===== src/rtl/y86_seq_ctrl_pkg.sv =====
// Shared definitions for the Y86-64 SEQ sequencer:
// instruction codes, status codes, FSM encoding.
package y86_seq_ctrl_pkg;

    localparam logic [3:0] I_HALT   = 4'h0;
    localparam logic [3:0] I_NOP    = 4'h1;
    localparam logic [3:0] I_RRMOVQ = 4'h2;
    localparam logic [3:0] I_IRMOVQ = 4'h3;
    localparam logic [3:0] I_RMMOVQ = 4'h4;
    localparam logic [3:0] I_MRMOVQ = 4'h5;
    localparam logic [3:0] I_OPQ    = 4'h6;
    localparam logic [3:0] I_JXX    = 4'h7;
    localparam logic [3:0] I_CALL   = 4'h8;
    localparam logic [3:0] I_RET    = 4'h9;
    localparam logic [3:0] I_PUSHQ  = 4'hA;
    localparam logic [3:0] I_POPQ   = 4'hB;

    typedef enum logic [2:0] {
        S_AOK = 3'd1,
        S_HLT = 3'd2,
        S_ADR = 3'd3,
        S_INS = 3'd4
    } stat_e;

    typedef enum logic [2:0] {
        ST_IDLE,
        ST_FETCH,
        ST_DECODE,
        ST_EXECUTE,
        ST_MEMORY,
        ST_WRBACK,
        ST_PCUPD,
        ST_HALT
    } state_e;

    function automatic logic is_mem_op(input logic [3:0] ic);
        return ic inside {I_RMMOVQ, I_MRMOVQ, I_CALL,
                          I_RET, I_PUSHQ, I_POPQ};
    endfunction

endpackage


===== src/rtl/y86_seq_ctrl_if.sv =====
// Datapath-facing bundle of the sequencer: fetch/execute
// results, data-memory handshake, PC and stage enables.
interface y86_seq_ctrl_if #(
    parameter int PC_W = 64
) ();
    logic [3:0]      icode;
    logic            imem_error;
    logic            cnd;
    logic [PC_W-1:0] valC;
    logic [PC_W-1:0] valP;
    logic [PC_W-1:0] valM;
    logic            mem_ready;
    logic            dmem_error;
    logic [PC_W-1:0] pc;
    logic            f_en;
    logic            d_en;
    logic            e_en;
    logic            m_en;
    logic            w_en;

    modport master (
        input  icode, imem_error, cnd, valC, valP, valM,
        input  mem_ready, dmem_error,
        output pc, f_en, d_en, e_en, m_en, w_en
    );

    modport slave (
        output icode, imem_error, cnd, valC, valP, valM,
        output mem_ready, dmem_error,
        input  pc, f_en, d_en, e_en, m_en, w_en
    );
endinterface


===== src/rtl/y86_seq_ctrl_next_pc.sv =====
// New-PC select for the PC-update stage of the SEQ machine.
module y86_seq_ctrl_next_pc
    import y86_seq_ctrl_pkg::*;
#(
    parameter int PC_W = 64
) (
    input  logic [3:0]      icode_i,
    input  logic            cnd_i,
    input  logic [PC_W-1:0] valc_i,
    input  logic [PC_W-1:0] valp_i,
    input  logic [PC_W-1:0] valm_i,
    output logic [PC_W-1:0] pc_o
);
    always_comb begin
        pc_o = valp_i;
        unique case (1'b1)
            (icode_i == I_CALL):         pc_o = valc_i;
            (icode_i == I_RET):          pc_o = valm_i;
            (icode_i == I_JXX && cnd_i): pc_o = valc_i;
            default:                     pc_o = valp_i;
        endcase
    end
endmodule


===== src/rtl/y86_seq_ctrl.sv =====
// Multi-cycle SEQ sequencer: six-stage walk per instruction,
// owns PC, status, retired count and memory timeout.
module y86_seq_ctrl
    import y86_seq_ctrl_pkg::*;
#(
    parameter int              PC_W        = 64,
    parameter logic [PC_W-1:0] RESET_PC    = '0,
    parameter int              MEM_TIMEOUT = 16,
    parameter int              CNT_W       = 32
) (
    input  logic             clk,
    input  logic             rst_n,
    input  logic             start_i,
    input  logic             stop_i,
    y86_seq_ctrl_if.master   bus,
    output logic [2:0]       stat_o,
    output logic             halted_o,
    output logic [CNT_W-1:0] retired_o
);
    localparam int TW = $clog2(MEM_TIMEOUT + 1);

    state_e          state_q, state_d;
    stat_e           stat_q, stat_d;
    logic [PC_W-1:0] pc_q, pc_d;
    logic [PC_W-1:0] valm_q, valm_d;
    logic [CNT_W-1:0] cnt_q, cnt_d;
    logic [TW-1:0]   tmo_q, tmo_d;
    logic [3:0]      icode_q, icode_d;
    logic            cnd_q, cnd_d;
    logic [4:0]      en_q, en_d;
    logic [PC_W-1:0] npc;

    y86_seq_ctrl_next_pc #(.PC_W(PC_W)) u_npc (
        .icode_i (icode_q),
        .cnd_i   (cnd_q),
        .valc_i  (bus.valC),
        .valp_i  (bus.valP),
        .valm_i  (valm_q),
        .pc_o    (npc)
    );

    always_ff @(posedge clk or negedge rst_n) begin
        if (!rst_n) begin
            state_q <= ST_IDLE;
            stat_q  <= S_AOK;
            pc_q    <= RESET_PC;
            valm_q  <= '0;
            cnt_q   <= '0;
            tmo_q   <= '0;
            icode_q <= I_HALT;
            cnd_q   <= 1'b0;
            en_q    <= '0;
        end else begin
            state_q <= state_d;
            stat_q  <= stat_d;
            pc_q    <= pc_d;
            valm_q  <= valm_d;
            cnt_q   <= cnt_d;
            tmo_q   <= tmo_d;
            icode_q <= icode_d;
            cnd_q   <= cnd_d;
            en_q    <= en_d;
        end
    end

    always_comb begin
        state_d = state_q;
        stat_d  = stat_q;
        pc_d    = pc_q;
        valm_d  = valm_q;
        cnt_d   = cnt_q;
        tmo_d   = tmo_q;
        icode_d = icode_q;
        cnd_d   = cnd_q;
        case (state_q)
            ST_IDLE: if (start_i) state_d = ST_FETCH;
            ST_FETCH: begin
                icode_d = bus.icode;
                unique case (1'b1)
                    bus.imem_error: begin
                        stat_d  = S_ADR;
                        state_d = ST_HALT;
                    end
                    (!bus.imem_error && bus.icode > I_POPQ): begin
                        stat_d  = S_INS;
                        state_d = ST_HALT;
                    end
                    (!bus.imem_error && bus.icode == I_HALT): begin
                        stat_d  = S_HLT;
                        state_d = ST_HALT;
                    end
                    default: state_d = ST_DECODE;
                endcase
            end
            ST_DECODE: state_d = ST_EXECUTE;
            ST_EXECUTE: begin
                cnd_d   = bus.cnd;
                tmo_d   = '0;
                state_d = ST_MEMORY;
            end
            ST_MEMORY: begin
                if (!is_mem_op(icode_q)) begin
                    state_d = ST_WRBACK;
                end else if (bus.mem_ready) begin
                    if (bus.dmem_error) begin
                        stat_d  = S_ADR;
                        state_d = ST_HALT;
                    end else begin
                        valm_d  = bus.valM;
                        state_d = ST_WRBACK;
                    end
                end else if (tmo_q == TW'(MEM_TIMEOUT - 1)) begin
                    stat_d  = S_ADR;
                    state_d = ST_HALT;
                end else begin
                    tmo_d = tmo_q + TW'(1);
                end
            end
            ST_WRBACK: state_d = ST_PCUPD;
            ST_PCUPD: begin
                pc_d    = npc;
                cnt_d   = cnt_q + CNT_W'(1);
                state_d = stop_i ? ST_IDLE : ST_FETCH;
            end
            ST_HALT: begin
                if (start_i) begin
                    pc_d    = RESET_PC;
                    stat_d  = S_AOK;
                    cnt_d   = '0;
                    state_d = ST_FETCH;
                end
            end
            default: state_d = ST_IDLE;
        endcase
    end

    // enables follow the state being entered, so they line up with it
    always_comb begin
        en_d    = '0;
        en_d[4] = (state_d == ST_FETCH);
        en_d[3] = (state_d == ST_DECODE);
        en_d[2] = (state_d == ST_EXECUTE);
        en_d[1] = (state_d == ST_MEMORY) && is_mem_op(icode_d);
        en_d[0] = (state_d == ST_WRBACK);
    end

    assign {bus.f_en, bus.d_en, bus.e_en, bus.m_en, bus.w_en} = en_q;
    assign bus.pc    = pc_q;
    assign stat_o    = stat_q;
    assign halted_o  = (state_q == ST_HALT);
    assign retired_o = cnt_q;

endmodule


===== src/flat_wrapper.sv =====
// flat-port wrapper written by rule: the top's interface ports become plain ports
module y86_seq_ctrl_flat import y86_seq_ctrl_pkg::*;
#(
    parameter int              PC_W        = 64,
    parameter logic [PC_W-1:0] RESET_PC    = '0,
    parameter int              MEM_TIMEOUT = 16,
    parameter int              CNT_W       = 32
)
  (clk, rst_n, start_i, stop_i, stat_o, halted_o, retired_o, bus_icode, bus_imem_error, bus_cnd, bus_valC, bus_valP, bus_valM, bus_mem_ready, bus_dmem_error, bus_pc, bus_f_en, bus_d_en, bus_e_en, bus_m_en, bus_w_en);
  y86_seq_ctrl_if #(.PC_W(PC_W)) bus_i ();
  input  logic clk;
  input  logic rst_n;
  input  logic start_i;
  input  logic stop_i;
  output logic [2:0] stat_o;
  output logic halted_o;
  output logic [CNT_W-1:0] retired_o;
  input wire logic [$bits(bus_i.icode)-1:0] bus_icode;
  input wire logic [$bits(bus_i.imem_error)-1:0] bus_imem_error;
  input wire logic [$bits(bus_i.cnd)-1:0] bus_cnd;
  input wire logic [$bits(bus_i.valC)-1:0] bus_valC;
  input wire logic [$bits(bus_i.valP)-1:0] bus_valP;
  input wire logic [$bits(bus_i.valM)-1:0] bus_valM;
  input wire logic [$bits(bus_i.mem_ready)-1:0] bus_mem_ready;
  input wire logic [$bits(bus_i.dmem_error)-1:0] bus_dmem_error;
  output wire logic [$bits(bus_i.pc)-1:0] bus_pc;
  output wire logic [$bits(bus_i.f_en)-1:0] bus_f_en;
  output wire logic [$bits(bus_i.d_en)-1:0] bus_d_en;
  output wire logic [$bits(bus_i.e_en)-1:0] bus_e_en;
  output wire logic [$bits(bus_i.m_en)-1:0] bus_m_en;
  output wire logic [$bits(bus_i.w_en)-1:0] bus_w_en;
  assign bus_i.icode = bus_icode;
  assign bus_i.imem_error = bus_imem_error;
  assign bus_i.cnd = bus_cnd;
  assign bus_i.valC = bus_valC;
  assign bus_i.valP = bus_valP;
  assign bus_i.valM = bus_valM;
  assign bus_i.mem_ready = bus_mem_ready;
  assign bus_i.dmem_error = bus_dmem_error;
  assign bus_pc = bus_i.pc;
  assign bus_f_en = bus_i.f_en;
  assign bus_d_en = bus_i.d_en;
  assign bus_e_en = bus_i.e_en;
  assign bus_m_en = bus_i.m_en;
  assign bus_w_en = bus_i.w_en;
  y86_seq_ctrl #(.PC_W(PC_W), .RESET_PC(RESET_PC), .MEM_TIMEOUT(MEM_TIMEOUT), .CNT_W(CNT_W)) u_core (.clk(clk), .rst_n(rst_n), .start_i(start_i), .stop_i(stop_i), .bus(bus_i), .stat_o(stat_o), .halted_o(halted_o), .retired_o(retired_o));
endmodule

===== config.mk =====
export PLATFORM = asap7
export DESIGN_NAME = y86_seq_ctrl_flat
export DESIGN_NICKNAME = d
export VERILOG_FILES = /design/src/rtl/y86_seq_ctrl_pkg.sv /design/src/rtl/y86_seq_ctrl_if.sv /design/src/rtl/y86_seq_ctrl_next_pc.sv /design/src/rtl/y86_seq_ctrl.sv /design/src/flat_wrapper.sv
export SDC_FILE = /design/constraint.sdc
export NUM_CORES = 1
export LEC_CHECK = 0
export ABC_AREA = 1
export BUFFER_PORTS_ARGS = -buffer_cell BUFx2_ASAP7_75t_R
export CORE_ASPECT_RATIO = 2
export CORE_MARGIN = 0.5
export CORE_UTILIZATION = 34
export CORNER = BC
export CTS_CLUSTER_DIAMETER = 15
export CTS_CLUSTER_SIZE = 8
export DETAILED_ROUTE_END_ITERATION = 10
export SETUP_SLACK_MARGIN = 10.0
export SYNTH_ARGS = -nofsm -noshare
export SYNTH_HDL_FRONTEND = slang
export SYNTH_SLANG_ARGS = --single-unit

===== constraint.sdc =====
# times in ps, capacitances in fF
create_clock -name clk -period 590 [get_ports clk]
set_input_delay 29.5 -clock clk [delete_from_list [all_inputs] [get_ports clk]]
set_output_delay 29.5 -clock clk [all_outputs]
set_load 1 [all_outputs]

==> metrics, run 1 <==
run status=finished clean; Antenna Cells=0; Hold Path Class=input port to register; total grt overflow=0; top layer in use=M5; Die Y-Extent=31.9 µm; Syn Inst Count=1283; Tcrit/Tclk final=0.577; HP Start=bus_valP[30]; RR Endpoint=u_core.bus.pc[11]; worst reg2reg path depth=10; Place WS=282 ps; RSZ-0062 raised after global routing=false; Leak=105 nW; peak supply drop=0.00488 V; Non-Filler Instances=2203; final hold viol count=0; Max Clk Rate=2.94 GHz; Synth cell types=30; share of cells above drive strength 1=0.376; relative slew slack=0.262; Final Worst Setup Slack=250 ps; setup bufs post-CTS=0; first-pass GRT wire length=6.17 mm; area grow syn2layout=34.7%; count of final max-slew check failures=0; vias in the first global route=11900; worst path required time=636 ps; setup_tns=0 ps; area occupied by multi-input gates=73.9 µm²; largest net degree at the start of global routing=129; I/O Buffers=308; ys flop type=DFFASRHQNx1; Initial Utilization=0.344; # IOs=309; # fillers=2608; GP Congestion=0.561; startpoint types=register; DR vias=13000; Clock Tree Buf Depth=2; Avg Cell Area, Syn=0.127 µm²; die area=526 µm²; core area=474 µm²; Critical Path AT=386 ps; FF-to-FF setup slack=250 ps; Final Core Density=0.463; drt initial violations=166; flip-flop and latch count after synthesis=181; remaining antenna violation count=0; DR vias/cell=5.88; Hold Path End=u_core.bus.pc[30]; Rows=114; final net count=2166; top area cells in the synthesized netlist=DFFASRHQNx1 42%, OAI21x1 9.6%, INVx1 8.8%; Worst R2R Start=u_core.icode_q[3]; Hold Slack=3.08 ps; post-synth top area cell=DFFASRHQNx1; Placed Cells=1951; CTS HTree Levels=4; area of the mapped netlist=163 µm²; share of the synthesized area in the top cell type=0.421; Global Route Usage Sum=0.0915; M2 WL=1.67 mm; M4 WL=554 µm; Clk Latency, worst-skew pair=63 ps; Post-synth ARST share=1.00; CTS Root Cell=BUFx8; DR WL M3=1.69 mm; Register Area=68.6 µm²; fin crit period=340 ps; yosys warns=1; Max-cap violations=0; cts bufs inserted=17; Worst Hold Depth=6; Final Skew=5.91 ps; TritonRoute pass-1 iters=3; overall routed net length=3.96 mm; Post-DP HPWL=2.81 mm; Cell Pwr Density=11400 nW/µm²; Reg clk slew, reported paths=14 ps; Max FO, Critical Path=34; Final setup viols=0; WL per Instance=1.80 µm; Horiz. Die Dim=16.5 µm; CTS tree=done; DR DRC count=0; Crit. End Element=register; worst slew pin tran=236 ps; post-synthesis sequential area ratio=0.421; Setup CP Type=register to register; clock sink count=181
[placed cells by master, fill, tap and decap left out, types with 2 or more instances in the layout]
cell and count:
AOI21x1 37, OAI21x1 134, OA21x2 31, AND3x1 28, NAND2x2 12, NOR2x2 9, BUFx3 5, INVx5 7
DFFASRHQNx1 181, BUFx16f 17, INVx2 6, BUFx8 3, NAND2x1 92, BUFx2 526, NOR2x1 159, AND2x2 53
BUFx6f 3, NAND3x1 14, INVx1 328, AND4x1 2, CKINVDCx6p67 2, OAI22x1 42, AO21x2 57, AOI211x1 2
OR3x1 2, INVx4 4, TIEHIx1 181, NOR3x1 7, AO21x1 22
[what timing repair did]
action | 4_1_cts | 5_1_grt
gates resized for setup | 0 | 0
endpoints found under the hold margin | 183 | 0
hold buffers | 219 | 0
[where the power goes]
part	leakage, nW	switching, mW	total [mW]	internal [mW]
sequential	19.7	0.159	0.823	0.664
clock	6.75	0.220	0.511	0.291
combinational	78.0	0.647	1.17	0.522
total	105	1.03	2.50	1.48
[cells by family (layout without fill, tap and decap cells)]
group,after synthesis,after routing,share of synthesized area
other,1,181,0.000269
AO/OA/AOI/OAI,327,327,0.231
flip-flops,181,181,0.421
buffers and inverters,392,904,0.125
AND/OR/NAND/NOR,382,382,0.222
[metal layers]
metal / vias up / global-route usage
M1: 5077 / -
M2: 6995 / 0.247
M3: 828 / 0.159
M4: 51 / 0.0343
M5: 0 / 0.0155
M6: 0 / 0
M7: - / 0
[sequential cells by signal, summed over array words and instances, names as in the netlist]
register / flops
u_core.bus.pc: 64
u_core.valm_q: 64
u_core.retired_o: 32
u_core.en_q: 5
u_core.tmo_q: 5
u_core.icode_q: 4
u_core.stat_o: 3
u_core.state_q: 3
u_core.cnd_q: 1
[final cells by class]
cell class / instances / area share
Tie cell: 181 / 0.0361
Inverter: 336 / 0.0678
Tap cell: 228 / 0.0303
Timing Repair Buffer: 536 / 0.181
Clock inverter: 13 / 0.00904
Multi-Input combinational cell: 709 / 0.337
Sequential cell: 181 / 0.313
Clock buffer: 19 / 0.0258
[synthesized netlist by cell type (2+ instances only)]
cell	count
INVx1	328
DFFASRHQNx1	181
NOR2x1	159
OAI21x1	134
NAND2x1	93
AO21x2	56
AND2x2	53
OAI22x1	42
AOI21x1	37
OA21x2	31
AND3x1	29
AO21x1	23
BUFx2	21
BUFx3	19
NAND3x1	14
BUFx6f	13
NAND2x2	11
NOR2x2	9
NOR3x1	7
INVx2	6
BUFx5	3
AND4x1	2
AOI211x1	2
INVx4	2
OR3x1	2
OR4x1	2
[worst max-delay path, stage by stage (launching register included)]
cell	delay (ps)
DFFASRHQNx1	53
INVx1	16
NAND2x1	16
NOR2x1	20
AO21x2	57
BUFx3	64
OAI22x1	19
OAI21x1	9
BUFx2	19
OAI21x1	5
BUFx2	18
[how the worst max path moves through the flow]
stage	from	end	cells after the start
final	u_core.icode_q[3]	u_core.bus.pc[11]	10
after global routing	u_core.icode_q[3]	u_core.bus.pc[11]	10
after CTS	u_core.icode_q[3]	u_core.bus.pc[2]	10
after detailed placement	u_core.icode_q[3]	u_core.bus.pc[23]	7
after global placement	u_core.icode_q[3]	u_core.bus.pc[23]	7
after floorplan	u_core.state_q[1]	u_core.valm_q[10]	8
[metrics by stage]
| stage | area (µm²) | power (mW) |
|---|---|---|
| after detailed placement | 195 | 1.93 |
| after floorplan | 171 | 1.69 |
| final | 219 | 2.50 |
| after global placement | 195 | 1.92 |
| after CTS | 219 | 2.52 |
| after global routing | 219 | 2.60 |
(Power assumes the default switching activity.)
==> run 2: changes to the inputs <==
==> constraint.sdc (replaced) <==
# times in ps, capacitances in fF
create_clock -name clk -period 270 [get_ports clk]
set_input_delay 13.5 -clock clk [delete_from_list [all_inputs] [get_ports clk]]
set_output_delay 13.5 -clock clk [all_outputs]
set_load 1 [all_outputs]
==> run 2 against run 1 <==
Net effect:
- worst setup slack got worse by 230 ps
- clock-buffer cell count did not move
- cell count rose by 15%
- register-to-register slack got worse by 230 ps
- worst hold slack got worse by 2.9 ps
- critical endpoint is now u_core.bus.pc[30]
==> metrics, run 2 (synthesized netlist as in run 1, its figures left out) <==
TritonRoute pass-1 iters=4 (was 3); area grow syn2layout=49.4% (was 34.7%); peak supply drop=0.00983 V (was 0.00488 V); final net count=2489 (was 2166); Reg clk slew, reported paths=14 ps (about the same); overall routed net length=4.41 mm (was 3.96 mm); worst slew pin tran=191 ps (was 236 ps); Final Cell Area=243 µm² (was 219 µm²); Clk Latency, worst-skew pair=61 ps (was 63 ps); Hold Path End=u_core.en_q[3] (was u_core.bus.pc[30]); Setup CP Type=register to register (unchanged); Hold Slack=0.190 ps (was 3.08 ps); CTS HTree Levels=4 (unchanged); startpoint types=register (unchanged); relative slew slack=0.403 (was 0.262); CTS tree=done (unchanged); Antenna Cells=0 (unchanged); CTS Root Cell=BUFx8 (unchanged); Die Y-Extent=31.9 µm (unchanged); Max FO, Critical Path=35 (was 34); cts bufs inserted=17 (unchanged); Horiz. Die Dim=16.5 µm (unchanged); RR Endpoint=u_core.bus.pc[30] (was u_core.bus.pc[11]); PnR Total Power=5.77 mW (was 2.50 mW); Final setup viols=0 (unchanged); Max-cap violations=0 (unchanged); # IOs=309 (unchanged); slowest stage delay, CP=50 ps (was 64 ps); first-pass GRT wire length=6.69 mm (was 6.17 mm); Rows=114 (unchanged); internal power=3.43 mW (was 1.48 mW); I/O Buffers=308 (unchanged); Cell Pwr Density=23700 nW/µm² (was 11400 nW/µm²); vias in the first global route=13400 (was 11900); DR vias=14500 (was 13000); Comb power frac=0.505 (was 0.467); Top delay family on crit path=simple AND/OR/NAND/NOR gates (was buffers and inverters); Clock Tree Buf Depth=2 (unchanged); FF-to-FF setup slack=21 ps (was 250 ps); most common cell after layout, fill and taps aside=BUFx2 (unchanged); M4 WL=628 µm (was 554 µm); Final Core Density=0.513 (was 0.463); clock sink count=181 (unchanged); Net Sw Frac=0.406 (was 0.410); Switch Pwr=2.34 mW (was 1.03 mW); largest net degree at the start of global routing=47 (was 129); most frequent CP cell=BUFx2; Global Route Usage Sum=0.0992 (was 0.0915); DR vias/cell=5.73 (was 5.88); DR WL M3=2.01 mm (was 1.69 mm); Hold Path Class=input port to register (unchanged); HP Start=bus_imem_error (was bus_valP[30]); share of cells above drive strength 1=0.465 (was 0.376); Placed Area=199 µm² (was 195 µm²); Leak=121 nW (was 105 nW); part of the power in registers=0.309 (was 0.329); RSZ-0062 raised after global routing=true (was false); die area=526 µm² (unchanged); commonest non-fill, non-tap cells in the layout=815 x BUFx2, 327 x INVx1, 181 x DFFASRHQNx1, 181 x TIEHIx1, 158 x NOR2x1 (was 526 x BUFx2, 328 x INVx1, 181 x DFFASRHQNx1, 181 x TIEHIx1, 159 x NOR2x1); run status=finished clean (unchanged); setup_tns=0 ps (unchanged); remaining antenna violation count=0 (unchanged); slowest stage cell, crit path=DFFASRHQNx1 (was BUFx3); Max Clk Rate=4.01 GHz (was 2.94 GHz); crit path buf inv count=5 (was 4); Initial Utilization=0.344 (unchanged); DR DRC count=0 (unchanged); M2 WL=1.72 mm (was 1.67 mm); drt initial violations=232 (was 166); Crit. End Element=register (unchanged); Worst R2R Start=u_core.icode_q[3] (unchanged); GP Congestion=0.575 (was 0.561); Final Skew=5.60 ps (was 5.91 ps); worst path required time=325 ps (was 636 ps); final hold viol count=0 (unchanged); count of final max-slew check failures=0 (unchanged); WL per Instance=1.74 µm (was 1.80 µm); core area=474 µm² (unchanged); Worst Hold Depth=5 (was 6); Post-DP HPWL=3.00 mm (was 2.81 mm); worst reg2reg path depth=12 (was 10); Critical Path AT=304 ps (was 386 ps); fin crit period=249 ps (was 340 ps); total grt overflow=0 (unchanged); crit-path cells=INVx2 > NAND2x1 > NOR2x1 > NAND2x1 > NAND2x2 > BUFx12f > AND2x2 > BUFx2 > OAI21x1 > BUFx2 > OAI21x1 > BUFx2 (was INVx1 > NAND2x1 > NOR2x1 > AO21x2 > BUFx3 > OAI22x1 > OAI21x1 > BUFx2 > OAI21x1 > BUFx2); clock power share=0.187 (was 0.204); Tcrit/Tclk final=0.923 (was 0.577)
run 2: final cells by class:
class	instances	area (µm²)
inverters	336	14.9
repair buffers	859	64.2
tie cells	181	7.92
well taps	228	6.65
multi-input cells	709	74.1
clock buffers	19	5.45
fillers	2482	231
clock inverters	13	1.41
flip-flops and latches	181	68.6
run 2: timing repair:
item / CTS / global route
endpoints found under the hold margin: 197 / 57
setup buffers: 0 / 5
pin swaps: 0 / 3
gates resized for setup: 1 / 7
hold buffers: 404 / 102
endpoints found under the setup margin: 1 / 32
run 2: worst max-delay path by stage:
stage                           start                    to  slack [ps]  cells past startpoint
floorplan           u_core.state_q[1]     u_core.valm_q[10]          58                      8
finish              u_core.icode_q[3]     u_core.bus.pc[30]          21                     12
global placement    u_core.state_q[1]  u_core.retired_o[11]          14                      8
CTS                 u_core.state_q[1]  u_core.retired_o[11]          11                      8
global route        u_core.icode_q[3]     u_core.bus.pc[30]          10                     12
detailed placement  u_core.state_q[1]  u_core.retired_o[11]          10                      8
run 2: metal layers:
metal | share of wire | vias to the layer above | track usage
M3 | 0.46 | 937 | 0.181
M2 | 0.39 | 7744 | 0.252
M5 | 0.012 | 2 | 0.0173
M7 | 0 | - | 0
M6 | 0 | 0 | 0
M1 | - | 5723 | -
M4 | 0.14 | 60 | 0.0408
run 2: per-stage QoR:
step | worst slack, ps | instances
2_1_floorplan | 58.2 | 1463
3_3_place_gp | 13.8 | 1983
4_1_cts | 10.6 | 2419
6_report | 20.8 | 2526
3_5_place_dp | 10.3 | 1983
5_1_grt | 10.3 | 2526
run 2: power by group through the flow:
stage          clock network (mW)  logic [mW]  registers [mW]
2_1_floorplan                   0        1.95            1.75
6_report                     1.08        2.91            1.78
4_1_cts                      1.09        2.80            1.79
3_3_place_gp                    0        2.43            1.80
3_5_place_dp                    0        2.44            1.80
5_1_grt                      1.12        3.06            1.80
run 2: tightest hold or removal path, stage by stage:
cell,delay [ps]
BUFx2,10
BUFx2,11
INVx1,7
OA21x2,15
AND3x1,13
==> run 3: changes to the inputs <==
--- a/config.mk
+++ b/config.mk
@@ -5,7 +5,7 @@
 export SDC_FILE = /design/constraint.sdc
 export NUM_CORES = 1
 export LEC_CHECK = 0
-export ABC_AREA = 1
+export ABC_AREA = 0
 export BUFFER_PORTS_ARGS = -buffer_cell BUFx2_ASAP7_75t_R
 export CORE_ASPECT_RATIO = 2
 export CORE_MARGIN = 0.5
==> constraint.sdc (replaced) <==
# times in ps, capacitances in fF
create_clock -name clk -period 300 [get_ports clk]
set_input_delay 15 -clock clk [delete_from_list [all_inputs] [get_ports clk]]
set_output_delay 15 -clock clk [all_outputs]
set_load 1 [all_outputs]
==> run 3 against run 2 <==
Net effect:
- combinational power down 13%
- clock power down 5%
- via count down 11%
- register-to-register slack worse by 7 ps
- first-iteration DRC count up 16%
- die area down 16%
- sequential share of layout area up 4.3 points
- non-clock buffer count down 56
- worst hold slack better by 1.7 ps
- global-route usage up 0.52 points
- cell count down 19%
- largest power group unchanged
==> metrics, run 3 <==
clock power share=0.194 (was 0.187); GP Congestion=0.568 (was 0.575); setup_tns=0 ps (unchanged); commonest non-fill, non-tap cells in the layout=781 x BUFx2, 191 x INVx1, 181 x DFFASRHQNx1, 181 x TIEHIx1, 89 x NAND2x1 (was 815 x BUFx2, 327 x INVx1, 181 x DFFASRHQNx1, 181 x TIEHIx1, 158 x NOR2x1); crit path buf inv count=4 (was 5); WL per Instance=1.93 µm (was 1.74 µm); PnR Total Power=5.29 mW (was 5.77 mW); startpoint types=register (unchanged); Max FO, Critical Path=25 (was 35); area grow syn2layout=56.4% (was 49.4%); Global Route Usage Sum=0.104 (was 0.0992); Crit. End Element=register (unchanged); total grt overflow=0 (unchanged); Post-DP HPWL=2.59 mm (was 3.00 mm); slowest stage cell, crit path=OAI21x1 (was DFFASRHQNx1); M2 WL=1.42 mm (was 1.72 mm); Final Worst Setup Slack=14.3 ps (was 20.8 ps); Final Cell Area=211 µm² (was 243 µm²); CTS Root Cell=BUFx8 (unchanged); worst slew pin tran=224 ps (was 191 ps); share of the synthesized area in the top cell type=0.509 (was 0.421); worst reg2reg path depth=8 (was 12); Avg Cell Area, Syn=0.152 µm² (was 0.127 µm²); count of final max-slew check failures=0 (unchanged); slowest stage delay, CP=64 ps (was 50 ps); Critical Path AT=329 ps (was 304 ps); Hold Slack=1.90 ps (was 0.190 ps); core area=394 µm² (was 474 µm²); Max Clk Rate=3.50 GHz (was 4.01 GHz); final hold viol count=0 (unchanged); crit-path cells=INVx1 > OR3x1 > OAI21x1 > BUFx6f > AO222x2 > BUFx2 > AO22x1 > BUFx2 (was INVx2 > NAND2x1 > NOR2x1 > NAND2x1 > NAND2x2 > BUFx12f > AND2x2 > BUFx2 > OAI21x1 > BUFx2 > OAI21x1 > BUFx2); Rows=104 (was 114); peak supply drop=0.00772 V (was 0.00983 V); share of cells above drive strength 1=0.565 (was 0.465); Final Core Density=0.535 (was 0.513); Syn Inst Count=888 (was 1283); Tcrit/Tclk final=0.952 (was 0.923); most common library cells after synthesis=191 x INVx1, 181 x DFFASRHQNx1, 89 x NAND2x1 (was 328 x INVx1, 181 x DFFASRHQNx1, 159 x NOR2x1); relative slew slack=0.300 (was 0.403); CP Launch Point=u_core.icode_q[2] (was u_core.icode_q[3]); Max-cap violations=0 (unchanged); Horiz. Die Dim=15.1 µm (was 16.5 µm); Final Skew=7.93 ps (was 5.60 ps); count leader, synth=INVx1 (unchanged); Antenna Cells=0 (unchanged); CTS HTree Levels=4 (unchanged); worst path required time=343 ps (was 325 ps); top area cells in the synthesized netlist=DFFASRHQNx1 51%, AO222x2 8.4%, AO22x1 6.3% (was DFFASRHQNx1 42%, OAI21x1 9.6%, INVx1 8.8%); post-synth top area cell=DFFASRHQNx1 (unchanged); internal power=3.53 mW (was 3.43 mW); DR vias/cell=6.29 (was 5.73); setup bufs post-CTS=0 (unchanged); FF-to-FF setup slack=14 ps (was 21 ps); TritonRoute pass-1 iters=4 (unchanged); Non-Filler Instances=2052 (was 2526); final net count=2035 (was 2489); DR WL M3=1.79 mm (was 2.01 mm); ys flop type=DFFASRHQNx1 (unchanged); Placed Cells=1547 (was 1983); Initial Utilization=0.342 (was 0.344); Clock Tree Buf Depth=2 (unchanged); Placed Area=169 µm² (was 199 µm²); overall routed net length=3.97 mm (was 4.41 mm); flip-flop and latch count after synthesis=181 (unchanged); part of the power in registers=0.326 (was 0.309); most common cell after layout, fill and taps aside=BUFx2 (unchanged); largest net degree at the start of global routing=67 (was 47); Synth cell types=42 (was 30); Clk Latency, worst-skew pair=63 ps (was 61 ps); Reg clk slew, reported paths=11 ps (was 14 ps); worst setup path endpoint=u_core.bus.pc[19] (was u_core.bus.pc[30]); CTS resizes=0 (was 1); clock sink count=181 (unchanged); Post-synth ARST share=1.00 (unchanged); Net Sw Frac=0.332 (was 0.406); Cell Pwr Density=25100 nW/µm² (was 23700 nW/µm²); cts bufs inserted=17 (unchanged); M4 WL=701 µm (was 628 µm); CTS tree=done (unchanged); fin crit period=286 ps (was 249 ps); I/O Buffers=308 (unchanged); Hold Path Class=input port to register (unchanged); Comb power frac=0.480 (was 0.505); CTS Hold Bufs=320 (was 404); Setup CP Type=register to register (unchanged); Die Y-Extent=29.2 µm (was 31.9 µm); RR Endpoint=u_core.bus.pc[19] (was u_core.bus.pc[30]); run status=finished clean (unchanged); # IOs=309 (unchanged); Leak=104 nW (was 121 nW); Top delay family on crit path=compound AO/OA/AOI/OAI gates (was simple AND/OR/NAND/NOR gates); vias in the first global route=11100 (was 13400); die area=440 µm² (was 526 µm²); DR DRC count=0 (unchanged); Worst R2R Start=u_core.icode_q[2] (was u_core.icode_q[3]); remaining antenna violation count=0 (unchanged); Place WS=42.4 ps (was 10.3 ps); area of the mapped netlist=135 µm² (was 163 µm²); first-pass GRT wire length=5.89 mm (was 6.69 mm); RSZ-0062 raised after global routing=false (was true); most frequent CP cell=BUFx2 (unchanged); post-synthesis sequential area ratio=0.509 (was 0.421); drt initial violations=268 (was 232); DR vias=12900 (was 14500); CP Depth=8 (was 12); Final setup viols=0 (unchanged); Switch Pwr=1.76 mW (was 2.34 mW); yosys warns=1 (unchanged)
==> run 3: cell count changes after synthesis, sizes merged, moves of 34 or more <==
cell,before,now
NOR2,168,7
OA21,31,72
OAI22,42,3
AO222,0,65
INV,336,192
AOI21,37,3
OAI21,134,9
AO21,79,7
AO22,0,65
==> run 3: how the worst min path moves through the flow <==
stage	endpoint	from	slack, ps	depth (start not counted)
after floorplan	u_core.stat_o[0]	rst_n	-11	0
after global placement	u_core.valm_q[0]	bus_valM[0]	31	2
after detailed placement	u_core.bus.pc[27]	rst_n	30	1
after CTS	u_core.bus.pc[48]	bus_valC[48]	-17	3
after global routing	u_core.valm_q[0]	bus_valM[0]	-0.1	5
final	u_core.state_q[1]	bus_mem_ready	2	4
==> run 3: routing by layer <==
metal / share of wire / global-route usage
M5: 0.012 / 0.0188
M4: 0.18 / 0.0443
M6: 0 / 0
M7: 0 / 0
M2: 0.36 / 0.268
M3: 0.45 / 0.187
==> run 3: power groups by stage <==
| stage | registers (mW) | logic [mW] | clock network (mW) |
|---|---|---|---|
| 3_3_place_gp | 1.73 | 1.97 | 0 |
| 2_1_floorplan | 1.70 | 1.53 | 0 |
| 4_1_cts | 1.72 | 2.37 | 1.04 |
| 3_5_place_dp | 1.74 | 1.99 | 0 |
| 5_1_grt | 1.75 | 2.64 | 1.07 |
| 6_report | 1.73 | 2.54 | 1.03 |
==> run 3: layout make-up <==
class / instances / area, µm²
tie: 181 / 7.92
fill: 1843 / 183
tap: 208 / 6.07
clock inverter: 8 / 0.729
inverter: 192 / 8.43
timing repair buffer: 803 / 59.5
multi-input combinational: 455 / 53.3
sequential: 181 / 68.6
clock buffer: 24 / 6.55
==> run 3: logic make-up (layout without fill, tap and decap cells) <==
group	count (synthesis)	after routing	synth area share
xor+xnor	16	16	0.0195
flops	181	181	0.509
other cells	1	181	0.000324
simple gates	204	204	0.142
compound gates	235	235	0.233
buf+inv	251	1027	0.0965
==> run 3: worst reg2reg max path, stage by stage (launching register included) <==
cell and delay, ps:
DFFASRHQNx1 50, INVx1 12, OR3x1 29, OAI21x1 64, BUFx6f 38, AO222x2 31
BUFx2 13, AO22x1 16, BUFx2 14
